**src/rtl/uart_receiver_if.sv**
```systemverilog
// uart_receiver_if
//   Receive-side handshake bundle between the UART receiver and its consumer.
//   master : the receiver; drives the byte, valid and error flags, reads the ack
//   slave  : the consumer; reads the byte and flags, drives the ack
//   Signals:
//     rx_valid  byte available in rx_data, held until accepted
//     rx_data   received byte, stable while rx_valid=1
//     rx_ack    consumer accepts the byte (only meaningful with rx_valid=1)
//     overrun   sticky, a byte completed while the previous one was unaccepted
//     frame_err one-cycle pulse when a stop bit is sampled low
`timescale 1ns/1ps
interface uart_receiver_if;
  logic       rx_valid;
  logic [7:0] rx_data;
  logic       rx_ack;
  logic       overrun;
  logic       frame_err;

  modport master (
    output rx_valid,
    output rx_data,
    output overrun,
    output frame_err,
    input  rx_ack
  );

  modport slave (
    input  rx_valid,
    input  rx_data,
    input  overrun,
    input  frame_err,
    output rx_ack
  );
endinterface

```
**src/rtl/uart_receiver.sv**
```systemverilog
// uart_receiver
//   8N1 UART receive front end, LSB first, WAIT clock cycles per bit.
//   Synchronises the raw line, validates the start bit at half-bit, samples
//   each data bit mid-bit and holds the byte in a one-entry valid/ack buffer.
//   Ports:
//     clk     system clock, rising edge
//     reset   asynchronous reset, active low
//     uart_rx raw serial line, idle high, asynchronous to clk
//     rx_bus  handshake bundle (master side): rx_valid, rx_data, rx_ack,
//             overrun, frame_err
//
//   state   | meaning
//   --------+-----------------------------------------------------------
//   S_IDLE  | line idle, waiting for a low level on the synchronised line
//   S_START | counting to half a bit to confirm the start bit
//   S_DATA  | sampling 8 data bits, one per WAIT cycles
//   S_STOP  | sampling the stop bit; deliver byte or flag framing error
//   S_BREAK | stop bit was low; wait for the line to return high
`timescale 1ns/1ps
module uart_receiver #(
  parameter int WAIT = 8
) (
  input  logic            clk,
  input  logic            reset,
  input  logic            uart_rx,
  uart_receiver_if.master rx_bus
);

  localparam int CW = $clog2(WAIT);
  localparam logic [CW-1:0] HALF_M1 = CW'(WAIT / 2 - 1);
  localparam logic [CW-1:0] FULL_M1 = CW'(WAIT - 1);

  typedef enum logic [2:0] {
    S_IDLE,
    S_START,
    S_DATA,
    S_STOP,
    S_BREAK
  } state_t;

  state_t      state_q, state_d;
  logic [CW-1:0] cnt_q, cnt_d;
  logic [2:0]  bit_idx_q, bit_idx_d;
  logic [7:0]  shift_q, shift_d;
  logic        sync1_q, sync2_q;
  logic        rx_valid_q, rx_valid_d;
  logic [7:0]  rx_data_q, rx_data_d;
  logic        overrun_q, overrun_d;
  logic        frame_err_q, frame_err_d;
  logic        rx_s;
  logic        deliver;
  logic        ack_take;

  // Two-flop synchroniser; flops reset high so reset never looks like a start.
  always_ff @(posedge clk or negedge reset) begin
    if (!reset) begin
      sync1_q <= 1'b1;
      sync2_q <= 1'b1;
    end else begin
      sync1_q <= uart_rx;
      sync2_q <= sync1_q;
    end
  end

  assign rx_s = sync2_q;

  always_ff @(posedge clk or negedge reset) begin
    if (!reset) begin
      state_q     <= S_IDLE;
      cnt_q       <= '0;
      bit_idx_q   <= '0;
      shift_q     <= '0;
      rx_valid_q  <= 1'b0;
      rx_data_q   <= '0;
      overrun_q   <= 1'b0;
      frame_err_q <= 1'b0;
    end else begin
      state_q     <= state_d;
      cnt_q       <= cnt_d;
      bit_idx_q   <= bit_idx_d;
      shift_q     <= shift_d;
      rx_valid_q  <= rx_valid_d;
      rx_data_q   <= rx_data_d;
      overrun_q   <= overrun_d;
      frame_err_q <= frame_err_d;
    end
  end

  always_comb begin
    state_d     = state_q;
    cnt_d       = cnt_q;
    bit_idx_d   = bit_idx_q;
    shift_d     = shift_q;
    deliver     = 1'b0;
    frame_err_d = 1'b0;

    case (state_q)
      S_IDLE: begin
        if (!rx_s) begin
          state_d = S_START;
          cnt_d   = '0;
        end
      end

      S_START: begin
        if (cnt_q == HALF_M1) begin
          cnt_d = '0;
          if (!rx_s) begin
            state_d   = S_DATA;
            bit_idx_d = '0;
          end else begin
            // Line went back high before half a bit: treat as a glitch.
            state_d = S_IDLE;
          end
        end else begin
          cnt_d = cnt_q + 1'b1;
        end
      end

      S_DATA: begin
        if (cnt_q == FULL_M1) begin
          shift_d = {rx_s, shift_q[7:1]};
          cnt_d   = '0;
          if (bit_idx_q == 3'd7) begin
            state_d = S_STOP;
          end else begin
            bit_idx_d = bit_idx_q + 3'd1;
          end
        end else begin
          cnt_d = cnt_q + 1'b1;
        end
      end

      S_STOP: begin
        if (cnt_q == FULL_M1) begin
          cnt_d = '0;
          if (rx_s) begin
            // Re-arm at mid-stop-bit; the rest of the stop bit is idle-high.
            deliver = 1'b1;
            state_d = S_IDLE;
          end else begin
            frame_err_d = 1'b1;
            state_d     = S_BREAK;
          end
        end else begin
          cnt_d = cnt_q + 1'b1;
        end
      end

      S_BREAK: begin
        if (rx_s) begin
          state_d = S_IDLE;
        end
      end

      default: begin
        state_d = S_IDLE;
      end
    endcase
  end

  // One-entry buffer. An ack in the delivery cycle frees the slot in time
  // for the new byte, so that case is neither a drop nor an overrun.
  assign ack_take = rx_bus.rx_ack & rx_valid_q;

  always_comb begin
    rx_valid_d = rx_valid_q;
    rx_data_d  = rx_data_q;
    overrun_d  = overrun_q;

    if (ack_take) begin
      rx_valid_d = 1'b0;
      overrun_d  = 1'b0;
    end

    if (deliver) begin
      if (!rx_valid_q || ack_take) begin
        rx_data_d  = shift_q;
        rx_valid_d = 1'b1;
      end else begin
        overrun_d = 1'b1;
      end
    end
  end

  assign rx_bus.rx_valid  = rx_valid_q;
  assign rx_bus.rx_data   = rx_data_q;
  assign rx_bus.overrun   = overrun_q;
  assign rx_bus.frame_err = frame_err_q;

endmodule
```
**src/flat_wrapper.sv**
```systemverilog
// flat-port wrapper written by rule: the top's interface ports become plain ports
module uart_receiver_flat 
#(
  parameter int WAIT = 8
)
  (clk, reset, uart_rx, rx_bus_rx_valid, rx_bus_rx_data, rx_bus_overrun, rx_bus_frame_err, rx_bus_rx_ack);
  uart_receiver_if rx_bus_i ();
  input  logic clk;
  input  logic reset;
  input  logic uart_rx;
  output wire logic [$bits(rx_bus_i.rx_valid)-1:0] rx_bus_rx_valid;
  output wire logic [$bits(rx_bus_i.rx_data)-1:0] rx_bus_rx_data;
  output wire logic [$bits(rx_bus_i.overrun)-1:0] rx_bus_overrun;
  output wire logic [$bits(rx_bus_i.frame_err)-1:0] rx_bus_frame_err;
  input wire logic [$bits(rx_bus_i.rx_ack)-1:0] rx_bus_rx_ack;
  assign rx_bus_rx_valid = rx_bus_i.rx_valid;
  assign rx_bus_rx_data = rx_bus_i.rx_data;
  assign rx_bus_overrun = rx_bus_i.overrun;
  assign rx_bus_frame_err = rx_bus_i.frame_err;
  assign rx_bus_i.rx_ack = rx_bus_rx_ack;
  uart_receiver #(.WAIT(WAIT)) u_core (.clk(clk), .reset(reset), .uart_rx(uart_rx), .rx_bus(rx_bus_i));
endmodule
```
**config.mk**
```make
export PLATFORM = ihp-sg13g2
export DESIGN_NAME = uart_receiver_flat
export DESIGN_NICKNAME = d
export VERILOG_FILES = /design/src/rtl/uart_receiver_if.sv /design/src/rtl/uart_receiver.sv /design/src/flat_wrapper.sv
export SDC_FILE = /design/constraint.sdc
export NUM_CORES = 1
export LEC_CHECK = 0
export BUFFER_PORTS_ARGS = -buffer_cell sg13g2_buf_4
export CAP_MARGIN = 10
export CORE_MARGIN = 18
export CORE_UTILIZATION = 50
export CTS_BUF_LIST = sg13g2_buf_8
export DETAILED_ROUTE_END_ITERATION = 6
export PLACE_DENSITY = 0.82
export SYNTH_ARGS = -nofsm -noshare
export SYNTH_HDL_FRONTEND = slang
export SYNTH_SLANG_ARGS = --single-unit
```
**constraint.sdc**
```tcl
create_clock -name clk -period 1.53 [get_ports clk]
set_input_delay 0.2295 -clock clk [delete_from_list [all_inputs] [get_ports clk]]
set_output_delay 0.2295 -clock clk [all_outputs]
set_load 0.02 [all_outputs]
```
**ihp-sg13g2_excerpts/config.mk**
```make
# Excerpt of ihp-sg13g2/config.mk
# A value set with ?= is a default, which the design's own settings replace.
export DONT_USE_CELLS += \
sg13g2_lgcp_1 \
sg13g2_sighold \
sg13g2_slgcp_1 \
sg13g2_dfrbp_2
export CORE_MARGIN ?= 17.5
export PLACE_DENSITY ?= 0.65
export MIN_ROUTING_LAYER    ?= Metal2
export MAX_ROUTING_LAYER    ?= Metal5
```
**ihp-sg13g2_excerpts/tech.lef**
```lef
# Excerpt of ihp-sg13g2/lef/sg13g2_tech.lef
LAYER Metal1
  TYPE ROUTING ;
  DIRECTION HORIZONTAL ;
  PITCH 0.42 ;
  WIDTH 0.16 ;
END Metal1
LAYER Metal2
  TYPE ROUTING ;
  DIRECTION VERTICAL ;
  PITCH 0.48 ;
  WIDTH 0.20 ;
END Metal2
LAYER Metal3
  TYPE ROUTING ;
  DIRECTION HORIZONTAL ;
  PITCH 0.42 ;
  WIDTH 0.20 ;
END Metal3
LAYER Metal4
  TYPE ROUTING ;
  DIRECTION VERTICAL ;
  PITCH 0.48 ;
  WIDTH 0.20 ;
END Metal4
LAYER Metal5
  TYPE ROUTING ;
  DIRECTION HORIZONTAL ;
  PITCH 0.42 ;
  WIDTH 0.20 ;
END Metal5
# Excerpt of ihp-sg13g2/lef/sg13g2_stdcell.lef
SITE CoreSite
  CLASS CORE ;
  SIZE 0.48 BY 3.78 ;
END CoreSite
```
**ihp-sg13g2_excerpts/setRC.tcl**
```tcl
# Excerpt of ihp-sg13g2/setRC.tcl
# Resistance in kohm and capacitance in pF, per um of wire. Final timing uses extracted values instead.
set_layer_rc -layer Metal2 -resistance 2.53519E-03 -capacitance 1.69121E-04
set_layer_rc -layer Metal3 -resistance 1.54329E-03 -capacitance 1.82832E-04
set_layer_rc -layer Metal4 -resistance 6.31424E-04 -capacitance 1.66454E-04
set_layer_rc -layer Metal5 -resistance 6.84051E-04 -capacitance 8.57431E-05
set_wire_rc -signal -resistance 2.07259E-03 -capacitance 1.73072E-04
set_wire_rc -clock -resistance 2.48603E-03 -capacitance 1.44812E-04
```
**ihp-sg13g2_excerpts/cells.lib**
```liberty
/* Parts of the Liberty data used for synthesis and timing (excerpt, values as in the source). It
   holds, for a selection of cell families, the type with the most total area after synthesis of run
   1. Some cells of the worst setup path after synthesis of run 1 are included. Delay tables are
   given for some arcs of that path. Of an arc's conditions, only those that set its delay on the
   path are kept. Other cells, attributes and tables are omitted. */
/* ihp-sg13g2/lib/sg13g2_stdcell_typ_1p20V_25C.lib */
library (sg13g2_stdcell_typ_1p20V_25C) {
  delay_model : table_lookup;
  capacitive_load_unit (1,pf);
  leakage_power_unit : "1pW";
  time_unit : "1ns";
  voltage_unit : "1V";
  nom_temperature : 25;
  nom_voltage : 1.2;
  operating_conditions (sg13g2_stdcell_typ_1p20V_25C) {
    process : 1;
    temperature : 25;
    voltage : 1.2;
  }
  lu_table_template (TIMING_DELAY_7x7ds1) {
    variable_1 : input_net_transition;
    variable_2 : total_output_net_capacitance;
  }
  cell (sg13g2_a21oi_1) {
    area : 9.072;
    cell_leakage_power : 114.477;
    pin (Y) {
      direction : "output";
      function : "!((A1*A2)+B1)";
    }
    pin (A1) {
      direction : "input";
      capacitance : 0.00301392;
      rise_capacitance : 0.00298592;
      fall_capacitance : 0.00304192;
    }
    pin (A2) {
      direction : "input";
      capacitance : 0.00304949;
      rise_capacitance : 0.00309582;
      fall_capacitance : 0.00300316;
    }
    pin (B1) {
      direction : "input";
      capacitance : 0.00287829;
      rise_capacitance : 0.0029488;
      fall_capacitance : 0.00280779;
    }
  }
  cell (sg13g2_and2_1) {
    area : 9.072;
    pin (X) {
      direction : "output";
      function : "(A*B)";
      timing () {
        related_pin : "A";
        timing_sense : positive_unate;
        timing_type : combinational;
        cell_rise (TIMING_DELAY_7x7ds1) {
          index_1 ("0.0186, 0.0966, 0.174, 0.3294, 0.6408, 1.263, 2.5074");
          index_2 ("0.001, 0.0234, 0.039, 0.0648, 0.108, 0.18, 0.3");
          values ( \
            "0.0662975, 0.135082, 0.178785, 0.250414, 0.370133, 0.569514, 0.901405", \
            "0.0984872, 0.168245, 0.211872, 0.283658, 0.403311, 0.603293, 0.934841", \
            "0.119611, 0.190195, 0.234048, 0.305842, 0.425474, 0.624939, 0.957404", \
            "0.149466, 0.222967, 0.266575, 0.337999, 0.457728, 0.657588, 0.989787", \
            "0.189275, 0.270038, 0.31354, 0.384691, 0.503639, 0.703789, 1.03538", \
            "0.24278, 0.336912, 0.380839, 0.4522, 0.570777, 0.769751, 1.10164", \
            "0.314294, 0.430414, 0.478318, 0.550556, 0.670703, 0.870141, 1.2022" \
          );
        }
      }
    }
    pin (A) {
      direction : "input";
      capacitance : 0.00254256;
      rise_capacitance : 0.00254437;
      fall_capacitance : 0.00254074;
    }
    pin (B) {
      direction : "input";
      capacitance : 0.00253612;
      rise_capacitance : 0.0025895;
      fall_capacitance : 0.00248274;
    }
  }
  cell (sg13g2_dfrbpq_1) {
    area : 48.9888;
    cell_leakage_power : 510.516;
    pin (Q) {
      direction : "output";
      function : "IQ";
    }
    pin (CLK) {
      direction : "input";
      capacitance : 0.00276968;
      rise_capacitance : 0.00296935;
      fall_capacitance : 0.00253673;
    }
    pin (D) {
      direction : "input";
      capacitance : 0.00141962;
      rise_capacitance : 0.00140953;
      fall_capacitance : 0.00142972;
    }
    pin (RESET_B) {
      direction : "input";
      capacitance : 0.00508666;
      rise_capacitance : 0.00509659;
      fall_capacitance : 0.00507838;
    }
    ff (IQ,IQN) {
      clear : "RESET_B'";
      clocked_on : "CLK";
      next_state : "D";
    }
  }
  cell (sg13g2_mux2_1) {
    area : 18.144;
    cell_leakage_power : 246.339;
    pin (X) {
      direction : "output";
      function : "(!S*A0)+(S*A1)";
    }
    pin (A0) {
      direction : "input";
      capacitance : 0.00278055;
      rise_capacitance : 0.00282301;
      fall_capacitance : 0.00273808;
    }
    pin (A1) {
      direction : "input";
      capacitance : 0.00288461;
      rise_capacitance : 0.0029269;
      fall_capacitance : 0.00284232;
    }
    pin (S) {
      direction : "input";
      capacitance : 0.00505031;
      rise_capacitance : 0.00509659;
      fall_capacitance : 0.00500403;
    }
  }
  cell (sg13g2_mux2_2) {
    area : 19.9584;
    pin (X) {
      direction : "output";
      function : "(!S*A0)+(S*A1)";
      timing () {
        related_pin : "S";
        timing_sense : negative_unate;
        timing_type : combinational;
        when : "(A0 * !A1)";
        cell_fall (TIMING_DELAY_7x7ds1) {
          index_1 ("0.0186, 0.0966, 0.174, 0.3294, 0.6408, 1.263, 2.5074");
          index_2 ("0.001, 0.0468, 0.078, 0.1296, 0.216, 0.36, 0.6");
          values ( \
            "0.15996, 0.238554, 0.27659, 0.335951, 0.43254, 0.592519, 0.858846", \
            "0.193317, 0.272163, 0.310003, 0.369416, 0.466192, 0.626262, 0.892759", \
            "0.214624, 0.293276, 0.331283, 0.390525, 0.48729, 0.647503, 0.913652", \
            "0.245266, 0.323874, 0.36169, 0.42102, 0.517797, 0.677954, 0.944068", \
            "0.28999, 0.36845, 0.406695, 0.465923, 0.56268, 0.722743, 0.98889", \
            "0.352524, 0.431608, 0.469421, 0.528779, 0.62552, 0.785975, 1.05203", \
            "0.437078, 0.517357, 0.555379, 0.61486, 0.71183, 0.872073, 1.13843" \
          );
        }
      }
    }
    pin (A0) {
      direction : "input";
      capacitance : 0.00277208;
      rise_capacitance : 0.00281155;
      fall_capacitance : 0.0027326;
    }
    pin (A1) {
      direction : "input";
      capacitance : 0.00287527;
      rise_capacitance : 0.00291488;
      fall_capacitance : 0.00283566;
    }
    pin (S) {
      direction : "input";
      capacitance : 0.00504218;
      rise_capacitance : 0.0050886;
      fall_capacitance : 0.00499575;
    }
  }
  cell (sg13g2_nand3b_1) {
    area : 12.7008;
    cell_leakage_power : 134.524;
    pin (Y) {
      direction : "output";
      function : "!(!A_N*B*C)";
    }
    pin (A_N) {
      direction : "input";
      capacitance : 0.00222256;
      rise_capacitance : 0.00225252;
      fall_capacitance : 0.00219259;
    }
    pin (B) {
      direction : "input";
      capacitance : 0.00297309;
      rise_capacitance : 0.00307879;
      fall_capacitance : 0.00286738;
    }
    pin (C) {
      direction : "input";
      capacitance : 0.00298984;
      rise_capacitance : 0.00311115;
      fall_capacitance : 0.00286853;
    }
  }
  cell (sg13g2_nor3_1) {
    area : 9.072;
    pin (Y) {
      direction : "output";
      function : "!(A+B+C)";
      timing () {
        related_pin : "B";
        timing_sense : negative_unate;
        timing_type : combinational;
        cell_rise (TIMING_DELAY_7x7ds1) {
          index_1 ("0.0186, 0.0966, 0.174, 0.3294, 0.6408, 1.263, 2.5074");
          index_2 ("0.001, 0.0234, 0.039, 0.0648, 0.108, 0.18, 0.3");
          values ( \
            "0.0713288, 0.270165, 0.406929, 0.632144, 1.00944, 1.63824, 2.68612", \
            "0.0964829, 0.298894, 0.436026, 0.66196, 1.03993, 1.66866, 2.71678", \
            "0.112423, 0.325133, 0.462346, 0.688677, 1.06671, 1.69619, 2.74478", \
            "0.133441, 0.375226, 0.51581, 0.743072, 1.12124, 1.75103, 2.80035", \
            "0.161297, 0.45986, 0.614888, 0.851935, 1.23404, 1.86441, 2.91316", \
            "0.203621, 0.587076, 0.772111, 1.03961, 1.44614, 2.08793, 3.13766", \
            "0.268895, 0.768212, 1.00489, 1.33168, 1.80298, 2.50073, 3.58586" \
          );
        }
      }
    }
    pin (A) {
      direction : "input";
      capacitance : 0.00301098;
      rise_capacitance : 0.00297013;
      fall_capacitance : 0.00305182;
    }
    pin (B) {
      direction : "input";
      capacitance : 0.00302226;
      rise_capacitance : 0.00301265;
      fall_capacitance : 0.00303188;
    }
    pin (C) {
      direction : "input";
      capacitance : 0.00289876;
      rise_capacitance : 0.00297618;
      fall_capacitance : 0.00282134;
    }
  }
}
```
# == After elaboration in Yosys (flattened, before gate mapping) ==
# Index checks and enable logic that the tools add are counted.
# word_totals
n_memories,0
latch_bits,0
ramBits,0
mem_bits_ro,0
ff_bits,30
out_inout_bits,11
elab_cells,68
input_bits,4
# classes
bitwise_logic,1
magnitude_cmp,0
multipliers,0
mux,29
shift,0
n_eq_ne,15
reduce_logical,11
n_div,0
addsub,2
# ops
cell,n
3-bit two-way mux,13
3-bit one-hot mux with 5 select lines,1
1-bit two-way mux,12
"2-bit by 1-bit != test with 1-bit output, second input constant",5
"3-bit by 2-bit == test with 1-bit output, second input constant",3
"3-bit == test, second input constant",3
3-bit one-hot mux with 3 select lines,1
"3-bit by 1-bit adder with 3-bit output, second input constant",2
"2-bit != test, second input constant",3
3-bit one-hot mux with 2 select lines,1
2-bit AND reduction,3
6-bit AND reduction,1
5-bit AND reduction,1
"3-bit by 1-bit == test with 1-bit output, second input constant",1
3-bit zero test,1
3-bit nonzero test,1
2-bit two-way mux,1
2-bit nonzero test,1
2-bit OR reduction,1
1-bit bitwise AND,1
1-bit zero test,1
1-bit logical OR,1

# == Longest topological paths before layout ==
# Gate-level depths: netlist of run 1.
# logic_depth
ltp_word,4
mapped_depth,6
mapped_depth_nobuf,5

# == Least setup slack after synthesis of run 1 ==
# Ideal clock, no wire load.
# synth_timing
kind,register to register
startpoint,register u_core.cnt_q[0]
endpoint,"register u_core.rx_data_q[0], in the netlist u_core.rx_bus.rx_data[0]"
path_stages_with_launch,6
setup_ps,123
n_path_buf,1
synth_period_minus_slack_ps,1073
setup_slack_ps,457
required_ps,1407
arrival_ps,950
cell_sequence,dfrbpq_1 > nand3_1 > nor3_1 > and2_1 > buf_8 > mux2_2
# synth_between
elab_chain_cells,4
# synth_lines
item,line,source
start: declaration,uart_receiver.sv:42,"logic [CW-1:0] cnt_q, cnt_d;"
start signal: assignment,uart_receiver.sv:79,cnt_q <= cnt_d;
3-bit == test,uart_receiver.sv:135,if (cnt_q == FULL_M1) begin
1-bit two-way mux,uart_receiver.sv:135,
1-bit two-way mux,uart_receiver.sv:97,case (state_q)
2-bit AND reduction (no line),-,
end signal: assignment,uart_receiver.sv:83,rx_data_q <= rx_data_d;
end: declaration,uart_receiver.sv:47,"logic [7:0] rx_data_q, rx_data_d;"
# Every way passes these cells.
# A chain may end at the register's enable or synchronous reset.

# == Worst setup path in the final report of run 1 ==
# layout_timing
startpoint,register u_core.cnt_q[1]
endpoint,register u_core.state_q[1]
# layout_between
elab_chain_cells,3
elab_cells_between_ends,6
cone_classes,eq/ne: 5; reduce/logical: 1
# layout_lines
item,line,source
3-bit == test / 3-bit by 2-bit == test with 1-bit output (equally long branches),"uart_receiver.sv:121, uart_receiver.sv:135, uart_receiver.sv:106",
2-bit by 1-bit != test with 1-bit output (no line),-,
6-bit AND reduction (no line) *,-,
end signal: assignment,uart_receiver.sv:78,state_q <= state_d;
end: declaration,uart_receiver.sv:41,"state_t state_q, state_d;"
# Every way passes the cells marked *; elsewhere a longest branch is shown, timed or not.

# == The excerpt's cells in the synthesized netlist of run 1 ==
# synth_cell_usage
lib_cell,n,area_um2
dfrbpq_1,30,1469.7
mux2_1,10,181.4
mux2_2,8,159.7
a21oi_1,7,63.5
nand3b_1,4,50.8
nor3_1,5,45.4
and2_1,2,18.1
other types (16),47,440.8
total,113,2429.4

# == Cell delays on the worst setup path before layout of run 1 ==
# Ideal clock, no wire load.
# synth_path_start
kind,register to register
launch_clock_arrival_ns,0.0000
# synth_path_arcs
lib_cell,pins,edges,in_slew_ns,fanout,output_load_pF,cell_delay_ns
dfrbpq_1,CLK -> Q,rise -> rise,0.0000,6,0.0179,0.1964
nand3_1,B -> Y,rise -> fall,0.0820,5,0.0181,0.1828
nor3_1,B -> Y,fall -> rise,0.1732,3,0.0079,0.1779
and2_1,A -> X,rise -> rise,0.1506,1,0.0087,0.1374
buf_8,A -> X,rise -> rise,0.0522,8,0.0407,0.0878
mux2_2,S -> X,rise -> fall,0.0349,1,0.0014,0.1677
# synth_capture
arrival_ns,0.9500
required_ns,1.4068
setup_slack_ns,0.4568

==> results of run 1 <==
-- per-stage QoR --
stage	power, mW	setup slack [ns]	cell area [µm²]
final	2.27	0.324	2880
after global routing	2.37	0.219	2880
after CTS	2.28	0.334	2880
after detailed placement	1.62	0.339	2650
after global placement	1.60	0.370	2650
after floorplan	1.54	0.457	2430
-- cell type report --
type | instances | area, µm²
Fill cell | 226 | 1830
Sequential cell | 30 | 1470
Multi-Input combinational cell | 76 | 893
Timing Repair Buffer | 23 | 270
Clock buffer | 9 | 212
Inverter | 4 | 21.8
Clock inverter | 2 | 10.9
-- sequential cells by signal (all words and copies together) (netlist names) --
register and flops:
u_core.shift_q 8, u_core.bit_idx_q 3, u_core.rx_bus.rx_valid 1, u_core.rx_bus.overrun 1, u_core.state_q 3, u_core.sync1_q 1
u_core.rx_bus.frame_err 1, u_core.rx_bus.rx_data 8, u_core.cnt_q 3, u_core.rx_s 1
-- how the worst min path moves through the flow --
| stage | start | endpoint | slack, ns |
|---|---|---|---|
| final | uart_rx | u_core.sync1_q | 0.18 |
| after global routing | uart_rx | u_core.sync1_q | 0.18 |
| after CTS | uart_rx | u_core.sync1_q | 0.18 |
| after detailed placement | u_core.sync1_q | u_core.rx_s | 0.19 |
| after global placement | u_core.sync1_q | u_core.rx_s | 0.19 |
| after floorplan | u_core.sync1_q | u_core.rx_s | 0.18 |
-- power by group --
| group | switching [mW] | internal (mW) | total (mW) |
|---|---|---|---|
| clock network | 0.216 | 0.434 | 0.650 |
| logic | 0.188 | 0.177 | 0.365 |
| registers | 0.0594 | 1.20 | 1.26 |
-- worst max-delay path: cells and delay by family, from the launching register on --
kind / cells / cell delay [ns]
muxes: 1 / 0.21
buffers and inverters: 1 / 0.14
and+or+nand+nor: 2 / 0.22
DFF: 1 / 0.23
AOI/OAI and AO/OA: 2 / 0.28
-- metal layers --
metal	part of all wire	wire, µm	vias up
Metal1	-	-	484
Metal2	0.56	1930	412
Metal3	0.42	1450	18
Metal4	0.025	85	0
Metal5	0	0	-
-- cells by family (layout without fill, tap and decap cells) --
family,after synthesis,after routing,synth area share
buffers and inverters,7,38,0.0276
and+or+nand+nor,40,40,0.150
AOI/OAI and AO/OA,18,18,0.0769
DFF,30,30,0.605
muxes,18,18,0.140
-- layout by cell type (no fill, tap or decap) --
master	n
nor3_1	5
buf_1	8
and2_1	2
mux2_2	8
nor2_1	6
a21o_1	4
nand3_1	4
a21oi_1	7
nand2b_1	5
buf_8	9
nor2b_1	3
dfrbpq_1	30
buf_4	14
inv_1	6
or2_1	2
or4_1	1
nor2_2	2
mux2_1	10
buf_2	1
o21ai_1	4
nand3b_1	4
a22oi_1	2
a221oi_1	1
nand2_1	6
==> results.sh, run 1 <==
export IMPL_grt_use_total=0.0494
export IMPL_numCtsBuffers=9
export IMPL_cts_root_buf="buf_8"
export IMPL_reg2reg_to="u_core.state_q[1]"
export IMPL_first_pass_iters=4
export IMPL_gr_usage_metal2=0.128
export IMPL_avgSynthCellArea_um2=21.5
export IMPL_clkTransAtPathRegs_ns=0.02
export IMPL_max_freq_ghz=0.829
export IMPL_holdWs_ns=0.184
export IMPL_netlist_area_um2=2430
export IMPL_cts_hold_buf=0
export IMPL_required_ns=1.58
export IMPL_hold_class="in2reg"
export IMPL_cp_slowest_cell="dfrbpq_1"
export IMPL_hold_path_depth=2
export IMPL_grt_max_degree=9
export IMPL_use_metal3=0.0758
export IMPL_crit_end="u_core.state_q[1]"
export IMPL_final_min_clock_period_ns=1.21
export IMPL_synth_top_cell_by_area="dfrbpq_1"
export IMPL_yosys_most_used_dff="dfrbpq_1"
export IMPL_path_cells="nand3_1 -> buf_1 -> a22oi_1 -> nor2_2 -> a221oi_1 -> mux2_1"
export IMPL_ir_drop_uv=6390
export IMPL_gp_congestion=0.452
export IMPL_leakagePower_nw=136
export IMPL_startpoint="u_core.cnt_q[1]"
export IMPL_io_pins=15
export IMPL_cts_setup_buffers=0
export IMPL_netlist_area_leader_share=0.605
export IMPL_ys_ff_latch=30
export IMPL_final_antenna_net_count=0
export IMPL_cp_slowest_stage_delay_ns=0.23
export IMPL_crit_type="reg2reg"
export IMPL_num_tap_cells=0
export IMPL_antenna_cells=0
export IMPL_ys_types=23
export IMPL_netlist_instances=113
export IMPL_rrSetupSlack_ns=0.32
export IMPL_drtIter0Drc=36
export IMPL_layout_drive_gt1_share=0.236
export IMPL_htreeDepth=3
export IMPL_worstRegToRegCells=6
export IMPL_cts_tree="done"
export IMPL_cp_max_fo=6
export IMPL_slew_headroom=0.900
export IMPL_finalHoldViolations=0
export IMPL_yosysSeqAreaShare=0.605
export IMPL_ys_top_cells_by_area="dfrbpq_1, mux2_1, mux2_2"
export IMPL_rows=18
export IMPL_wirelength_mm=3.47
export IMPL_start_util=0.517
export IMPL_slew_violations=0
export IMPL_avgRoutedWirePerCell_um=24.1
export IMPL_drt_drc_violations_left=0
export IMPL_arrival_ns=1.25
export IMPL_dieHeight_um=106
export IMPL_overflow=0
export IMPL_fin_cells=144
export IMPL_tns_ns=0
export IMPL_area_delta_synth_final_pct=18.4
export IMPL_yosysMostFrequentCell="dfrbpq_1"
export IMPL_tightestPinTransition_ns=0.250
export IMPL_drv_fanout=0
export IMPL_grt_setup_unrepaired="no"
export IMPL_grt_pass1_vias=887
export IMPL_dieArea_um2=11200
export IMPL_yosysWarningCount=1
export IMPL_startpoint_type="register"
export IMPL_synth_common_cells="dfrbpq_1, mux2_1, mux2_2, a21oi_1"
export IMPL_fin_crit_sh=0.788
export IMPL_max_cap_viol_count=0
export IMPL_end_kind="register"
export IMPL_vias=914
export IMPL_post_cts_resized=0
export IMPL_portBuffers=14
export IMPL_place_detailed_hpwl_mm=2.63
export IMPL_fin_util=0.612
export IMPL_viasPerCell=6.35
export IMPL_grt_metal4_usage=0
export IMPL_clock_sinks=30
export IMPL_busiest_layer="Metal2"
export IMPL_syn_nets=117
export IMPL_core_um2=4700
export IMPL_grt_pass1_wl_mm=5.71
export IMPL_clock_path_buffers=2
export IMPL_setup_viol=0
export IMPL_die_w_um=106
export IMPL_clock_latency_ns=0.17
export IMPL_clock_skew_ns=0.00166
export IMPL_place_inst=133
export IMPL_cellPowerDensity_nw_per_um2=789
export IMPL_status="finished, final reports clean"
export IMPL_fin_nets=148
export IMPL_antenna_found_initial=0
export IMPL_r2r_start="u_core.cnt_q[1]"
No activity file was read; power rests on OpenSTA's default activity.
==> run 2: changes to the inputs <==
ABC_AREA = 1   (was default)
PLACE_DENSITY = 0.85   (was 0.82)
clock period = 1.1 ns   (was 1.53 ns; I/O delays follow)
==> run 2 against run 1 <==
  * Global-route usage increased by 0.72 points
  * Wire length increased by 17%
  * Critical path type unchanged
  * Clock power is 39% higher
  * Total power increased by 37%
  * Combinational power is 30% higher
  * Critical endpoint is now u_core.rx_bus.rx_data[3]
  * Largest cell class unchanged
  * Die area is 0.29% higher
  * Count of clock-buffer cells in the layout stayed put
  * Utilization rose by 0.54 points
==> results.sh, run 2 <==
export IMPL_status="finished, final reports clean"
export IMPL_clock_sinks=30
export IMPL_start_util=0.515
export IMPL_clock_skew_ns=0.00171
export IMPL_cellPowerDensity_nw_per_um2=1060
export IMPL_core_um2=4740
export IMPL_grt_pass1_vias=1078
export IMPL_yosysMostFrequentCell="nand2_1"
export IMPL_layout_common_cells="nand2_1, dfrbpq_1, o21ai_1, inv_1, buf_4"
export IMPL_pwr_share_clk=0.291
export IMPL_clock_latency_ns=0.16
export IMPL_avgRoutedWirePerCell_um=22.0
export IMPL_final_min_clock_period_ns=1.02
export IMPL_grt_pass1_wl_mm=6.66
export IMPL_drtIter0Drc=48
export IMPL_avgSynthCellArea_um2=16.4
export IMPL_cts_tree="done"
export IMPL_rrSetupSlack_ns=0.08
export IMPL_p_sw_mw=0.689
export IMPL_setup_viol=0
export IMPL_internal_power_mw=2.42
export IMPL_dieHeight_um=106
export IMPL_antenna_found_initial=0
export IMPL_fin_nets=188
export IMPL_yosysWarningCount=1
export IMPL_startpoint_type="register"
export IMPL_grt_use_total=0.0566
export IMPL_fin_cells=184
export IMPL_max_freq_ghz=0.978
export IMPL_yosys_most_used_dff="dfrbpq_1"
export IMPL_crit_end="u_core.rx_bus.rx_data[3]"
export IMPL_crit_type="reg2reg"
export IMPL_portBuffers=14
export IMPL_clock_path_buffers=2
export IMPL_cts_hold_buf=0
export IMPL_arrival_ns=1.05
export IMPL_syn_nets=153
export IMPL_drv_fanout=0
export IMPL_final_common_cell="nand2_1"
export IMPL_cp_max_fo=6
export IMPL_yosysSeqAreaShare=0.602
export IMPL_netlist_instances=149
export IMPL_drt_drc_violations_left=0
export IMPL_viasPerCell=6.17
export IMPL_tns_ns=0
export IMPL_reg2reg_to="u_core.rx_bus.rx_data[3]"
export IMPL_vias=1136
export IMPL_switching_share=0.222
export IMPL_rows=18
export IMPL_cp_depth=6
export IMPL_crit_buf_inv=2
export IMPL_hp_start="uart_rx"
export IMPL_leakagePower_nw=135
export IMPL_clkTransAtPathRegs_ns=0.02
export IMPL_final_antenna_net_count=0
export IMPL_io_pins=15
export IMPL_ys_top_cells_by_area="dfrbpq_1, nand2_1, o21ai_1"
export IMPL_max_cap_viol_count=0
export IMPL_ir_drop_uv=7720
export IMPL_dieArea_um2=11200
export IMPL_pwr_share_seq=0.557
export IMPL_antenna_cells=0
export IMPL_cpLargestDelayFamily="simple AND/OR/NAND/NOR gates"
export IMPL_num_tap_cells=0
export IMPL_hold_class="in2reg"
export IMPL_overflow=0
export IMPL_synth_common_cells="nand2_1, dfrbpq_1, o21ai_1, inv_1, nand3_1"
export IMPL_area_delta_synth_final_pct=19.8
export IMPL_tightestPinTransition_ns=0.228
export IMPL_grt_max_degree=9
export IMPL_end_kind="register"
export IMPL_n_fill_cell=231
export IMPL_path_cells="inv_2 -> nand2_1 -> nor3_1 -> nand3_1 -> buf_1 -> o21ai_1"
export IMPL_first_pass_iters=4
export IMPL_r2r_start="u_core.state_q[2]"
export IMPL_multi_input_area_um2=800
export IMPL_hold_path_depth=2
export IMPL_ys_ff_latch=30
export IMPL_worstRegToRegCells=6
export IMPL_fin_crit_sh=0.929
export IMPL_netlist_area_leader_share=0.602
export IMPL_required_ns=1.13
export IMPL_netlist_area_um2=2440
export IMPL_slew_headroom=0.909
export IMPL_startpoint="u_core.state_q[2]"
export IMPL_place_detailed_hpwl_mm=3.05
export IMPL_htreeDepth=3
export IMPL_finalHoldViolations=0
export IMPL_slew_violations=0
export IMPL_cts_root_buf="buf_8"
export IMPL_ys_types=16
export IMPL_p_comb_frac=0.152
export IMPL_cp_slowest_stage_delay_ns=0.23
export IMPL_numCtsBuffers=9
export IMPL_cp_slowest_cell="dfrbpq_1"
export IMPL_place_inst=169
export IMPL_seq_area_um2=1470
export IMPL_layout_drive_gt1_share=0.190
export IMPL_die_w_um=106
export IMPL_wirelength_mm=4.04
export IMPL_gp_congestion=0.452
export IMPL_synth_top_cell_by_area="dfrbpq_1"
run 2: cell types whose count changed in the layout (fill, tap and decap cells not counted), sizes merged, moves of 3 or more:
| cell | previous run | this run |
|---|---|---|
| a21o | 4 | 0 |
| buf | 32 | 36 |
| inv | 6 | 22 |
| mux2 | 18 | 0 |
| nand2 | 6 | 40 |
| nand2b | 5 | 0 |
| nand3 | 4 | 12 |
| nand3b | 4 | 0 |
| nor2 | 8 | 12 |
| nor2b | 3 | 0 |
| o21ai | 4 | 21 |
run 2: power by group through the flow:
stage                     Sequential, mW  Clock [mW]  Combinational [mW]
after CTS                           1.73       0.920               0.434
after detailed placement            1.74           0               0.433
final                               1.73       0.904               0.474
after global routing                1.74       0.963               0.542
after global placement              1.73           0               0.397
after floorplan                     1.72           0               0.324
run 2: per-stage QoR:
step	hold slack [ns]	area (µm²)	power, mW	utilization	setup slack (ns)
floorplan	0.184	2440	2.05	-	0.199
global placement	0.185	2660	2.13	0.561	0.125
detailed placement	0.186	2660	2.17	0.561	0.0523
CTS	0.109	2880	3.08	0.608	0.0389
global route	0.102	2920	3.25	0.617	-0.0336
finish	0.118	2920	3.11	0.617	0.0776
run 2: metal layers:
metal,track usage,wire length (µm),vias up
Metal4,0,235,0
Metal2,0.155,2170,511
Metal3,0.0805,1640,51
Metal5,0,0,-
Metal1,-,-,574
run 2: repair_timing:
item / CTS / global route
setup endpoints to repair: 0 / 17
setup buffers: 0 / 4
resized for setup: 0 / 2
run 2: worst min-delay path by stage:
stage          slack (ns)             end
3_5_place_dp         0.19     u_core.rx_s
3_3_place_gp         0.18     u_core.rx_s
2_1_floorplan        0.18     u_core.rx_s
6_report             0.12  u_core.sync1_q
5_1_grt              0.10  u_core.sync1_q
4_1_cts              0.11  u_core.sync1_q
run 2: area by class of cell:
| type | count | share of cell area |
|---|---|---|
| timing repair buffer | 27 | 0.107 |
| sequential | 30 | 0.503 |
| clock buffer | 9 | 0.0726 |
| clock inverter | 2 | 0.00372 |
| inverter | 20 | 0.0403 |
| multi-input combinational | 96 | 0.274 |
run 2: logic make-up after synthesis:
kind of cell | Yosys count | share of synthesized area
xor+xnor | 1 | 0.00595
flops | 30 | 0.602
simple gates | 67 | 0.218
buf+inv | 23 | 0.0699
compound gates | 28 | 0.104
==> run 3: changes to the inputs <==
CORE_ASPECT_RATIO = 1.4   (was default)
CORE_UTILIZATION = 30   (was 50)
PLACE_DENSITY = 0.59   (was 0.85)
==> run 3 against run 2 <==
  * Sequential power hardly changed
  * Worst setup slack improved by 0.041 ns
  * Critical path depth is the same
  * Utilization fell by 24 points
  * Non-clock buffer count is 3 higher
  * Cell area increased by 1.1%
  * Global-route usage is 1.9 points lower
  * Largest power group unchanged
==> results.sh, run 3 (synthesis results as in run 2) <==
export IMPL_cpLargestDelayFamily="buffers and inverters"
export IMPL_finalHoldViolations=0
export IMPL_required_ns=1.13
export IMPL_pre_cts_slack_ns=0.0902
export IMPL_cts_root_buf="buf_8"
export IMPL_grt_use_total=0.0372
export IMPL_io_pins=15
export IMPL_crit_type="reg2reg"
export IMPL_num_tap_cells=0
export IMPL_hold_class="in2reg"
export IMPL_place_detailed_hpwl_mm=2.71
export IMPL_overflow=0
export IMPL_layout_common_cells="nand2_1, dfrbpq_1, o21ai_1, inv_1, buf_4"
export IMPL_antenna_cells=0
export IMPL_viasPerCell=5.43
export IMPL_dieHeight_um=143
export IMPL_fin_nets=191
export IMPL_drv_fanout=0
export IMPL_clock_sinks=30
export IMPL_crit_buf_inv=3
export IMPL_rows=27
export IMPL_clock_latency_ns=0.17
export IMPL_fin_crit_sh=0.892
export IMPL_drtIter0Drc=60
export IMPL_final_antenna_net_count=0
export IMPL_leakagePower_nw=311
export IMPL_max_freq_ghz=1.02
export IMPL_grt_setup_unrepaired="no"
export IMPL_die_w_um=112
export IMPL_portBuffers=14
export IMPL_final_min_clock_period_ns=0.982
export IMPL_max_cap_viol_count=0
export IMPL_n_fill_cell=512
export IMPL_end_kind="register"
export IMPL_dpl_instance_area_um2=2680
export IMPL_status="finished, final reports clean"
export IMPL_numCtsBuffers=9
export IMPL_crit_top_cell="buf_1"
export IMPL_drt_drc_violations_left=0
export IMPL_cp_max_fo=8
export IMPL_grt_pass1_vias=1052
export IMPL_clock_path_buffers=2
export IMPL_fin_util=0.382
export IMPL_slew_violations=0
export IMPL_tns_ns=0
export IMPL_startpoint_type="register"
export IMPL_fin_cells=187
export IMPL_path_cells="inv_2 -> nor3_2 -> buf_1 -> nand2_2 -> buf_1 -> o21ai_1"
export IMPL_core_um2=7740
export IMPL_rrSetupSlack_ns=0.12
export IMPL_place_inst=172
export IMPL_tightestPinTransition_ns=0.214
export IMPL_clock_skew_ns=0.00308
export IMPL_vias=1015
export IMPL_total_power_mw=3.14
export IMPL_setup_viol=0
export IMPL_area_delta_synth_final_pct=21.0
export IMPL_fin_area_um2=2950
export IMPL_grt_pass1_wl_mm=6.11
export IMPL_fin_ws_ns=0.118
export IMPL_holdWs_ns=0.115
export IMPL_start_util=0.315
export IMPL_grt_max_degree=9
export IMPL_slew_headroom=0.915
export IMPL_dieArea_um2=16000
export IMPL_antenna_found_initial=0
export IMPL_cp_slowest_stage_delay_ns=0.21
export IMPL_clkTransAtPathRegs_ns=0.02
export IMPL_cts_tree="done"
export IMPL_gp_congestion=0.453
export IMPL_final_common_cell="nand2_1"
export IMPL_ir_drop_uv=5610
export IMPL_layout_drive_gt1_share=0.203
export IMPL_first_pass_iters=3
export IMPL_cp_slowest_cell="dfrbpq_1"
export IMPL_htreeDepth=3
export IMPL_wirelength_mm=3.68
export IMPL_cellPowerDensity_nw_per_um2=1060
export IMPL_avgRoutedWirePerCell_um=19.7
export IMPL_arrival_ns=1.01
[run 3: changes by cell type in the layout (fill, tap and decap cells not counted), sizes merged]
cell | before | now
buf | 36 | 39
[run 3: report_power, final]
group | total [mW] | internal [mW] | switching [mW]
Combinational | 0.506 | 0.190 | 0.316
Sequential | 1.72 | 1.65 | 0.0613
Clock | 0.914 | 0.603 | 0.310
Total | 3.14 | 2.45 | 0.688
[run 3: cell type report]
class / instances / area, µm² / share of cell area
Clock inverter: 2 / 10.9 / 0.00369
Multi-Input combinational cell: 96 / 815 / 0.276
Timing Repair Buffer: 30 / 327 / 0.111
Inverter: 20 / 118 / 0.0399
Clock buffer: 9 / 212 / 0.0719
Sequential cell: 30 / 1470 / 0.498
[run 3: worst paths after layout]
check,startpoint,endpoint,cells after the start
min reg2reg,u_core.sync1_q,u_core.rx_s,0
max in group asynchronous,reset,u_core.shift_q[1],2
min in group asynchronous,reset,u_core.bit_idx_q[0],1
max,u_core.state_q[1],u_core.shift_q[7],6
min,uart_rx,u_core.sync1_q,2
max reg2reg,u_core.state_q[1],u_core.shift_q[7],6
[run 3: worst reg2reg max path, stage by stage (launching register included)]
cell      delay [ns]
dfrbpq_1        0.21
inv_2           0.07
nor3_2          0.15
buf_1           0.11
nand2_2         0.05
buf_1           0.13
o21ai_1         0.12
[run 3: timing repair]
item	in CTS	in global routing
resized for setup	0	6
hold buffers	0	0
setup endpoints to repair	0	11
setup buffers	0	4
[run 3: routing by layer]
layer	global-route usage	wire length, µm	vias up
Metal1	-	-	577
Metal2	0.102	2130	434
Metal3	0.0528	1550	4
Metal4	0	5	0
Metal5	0	0	-
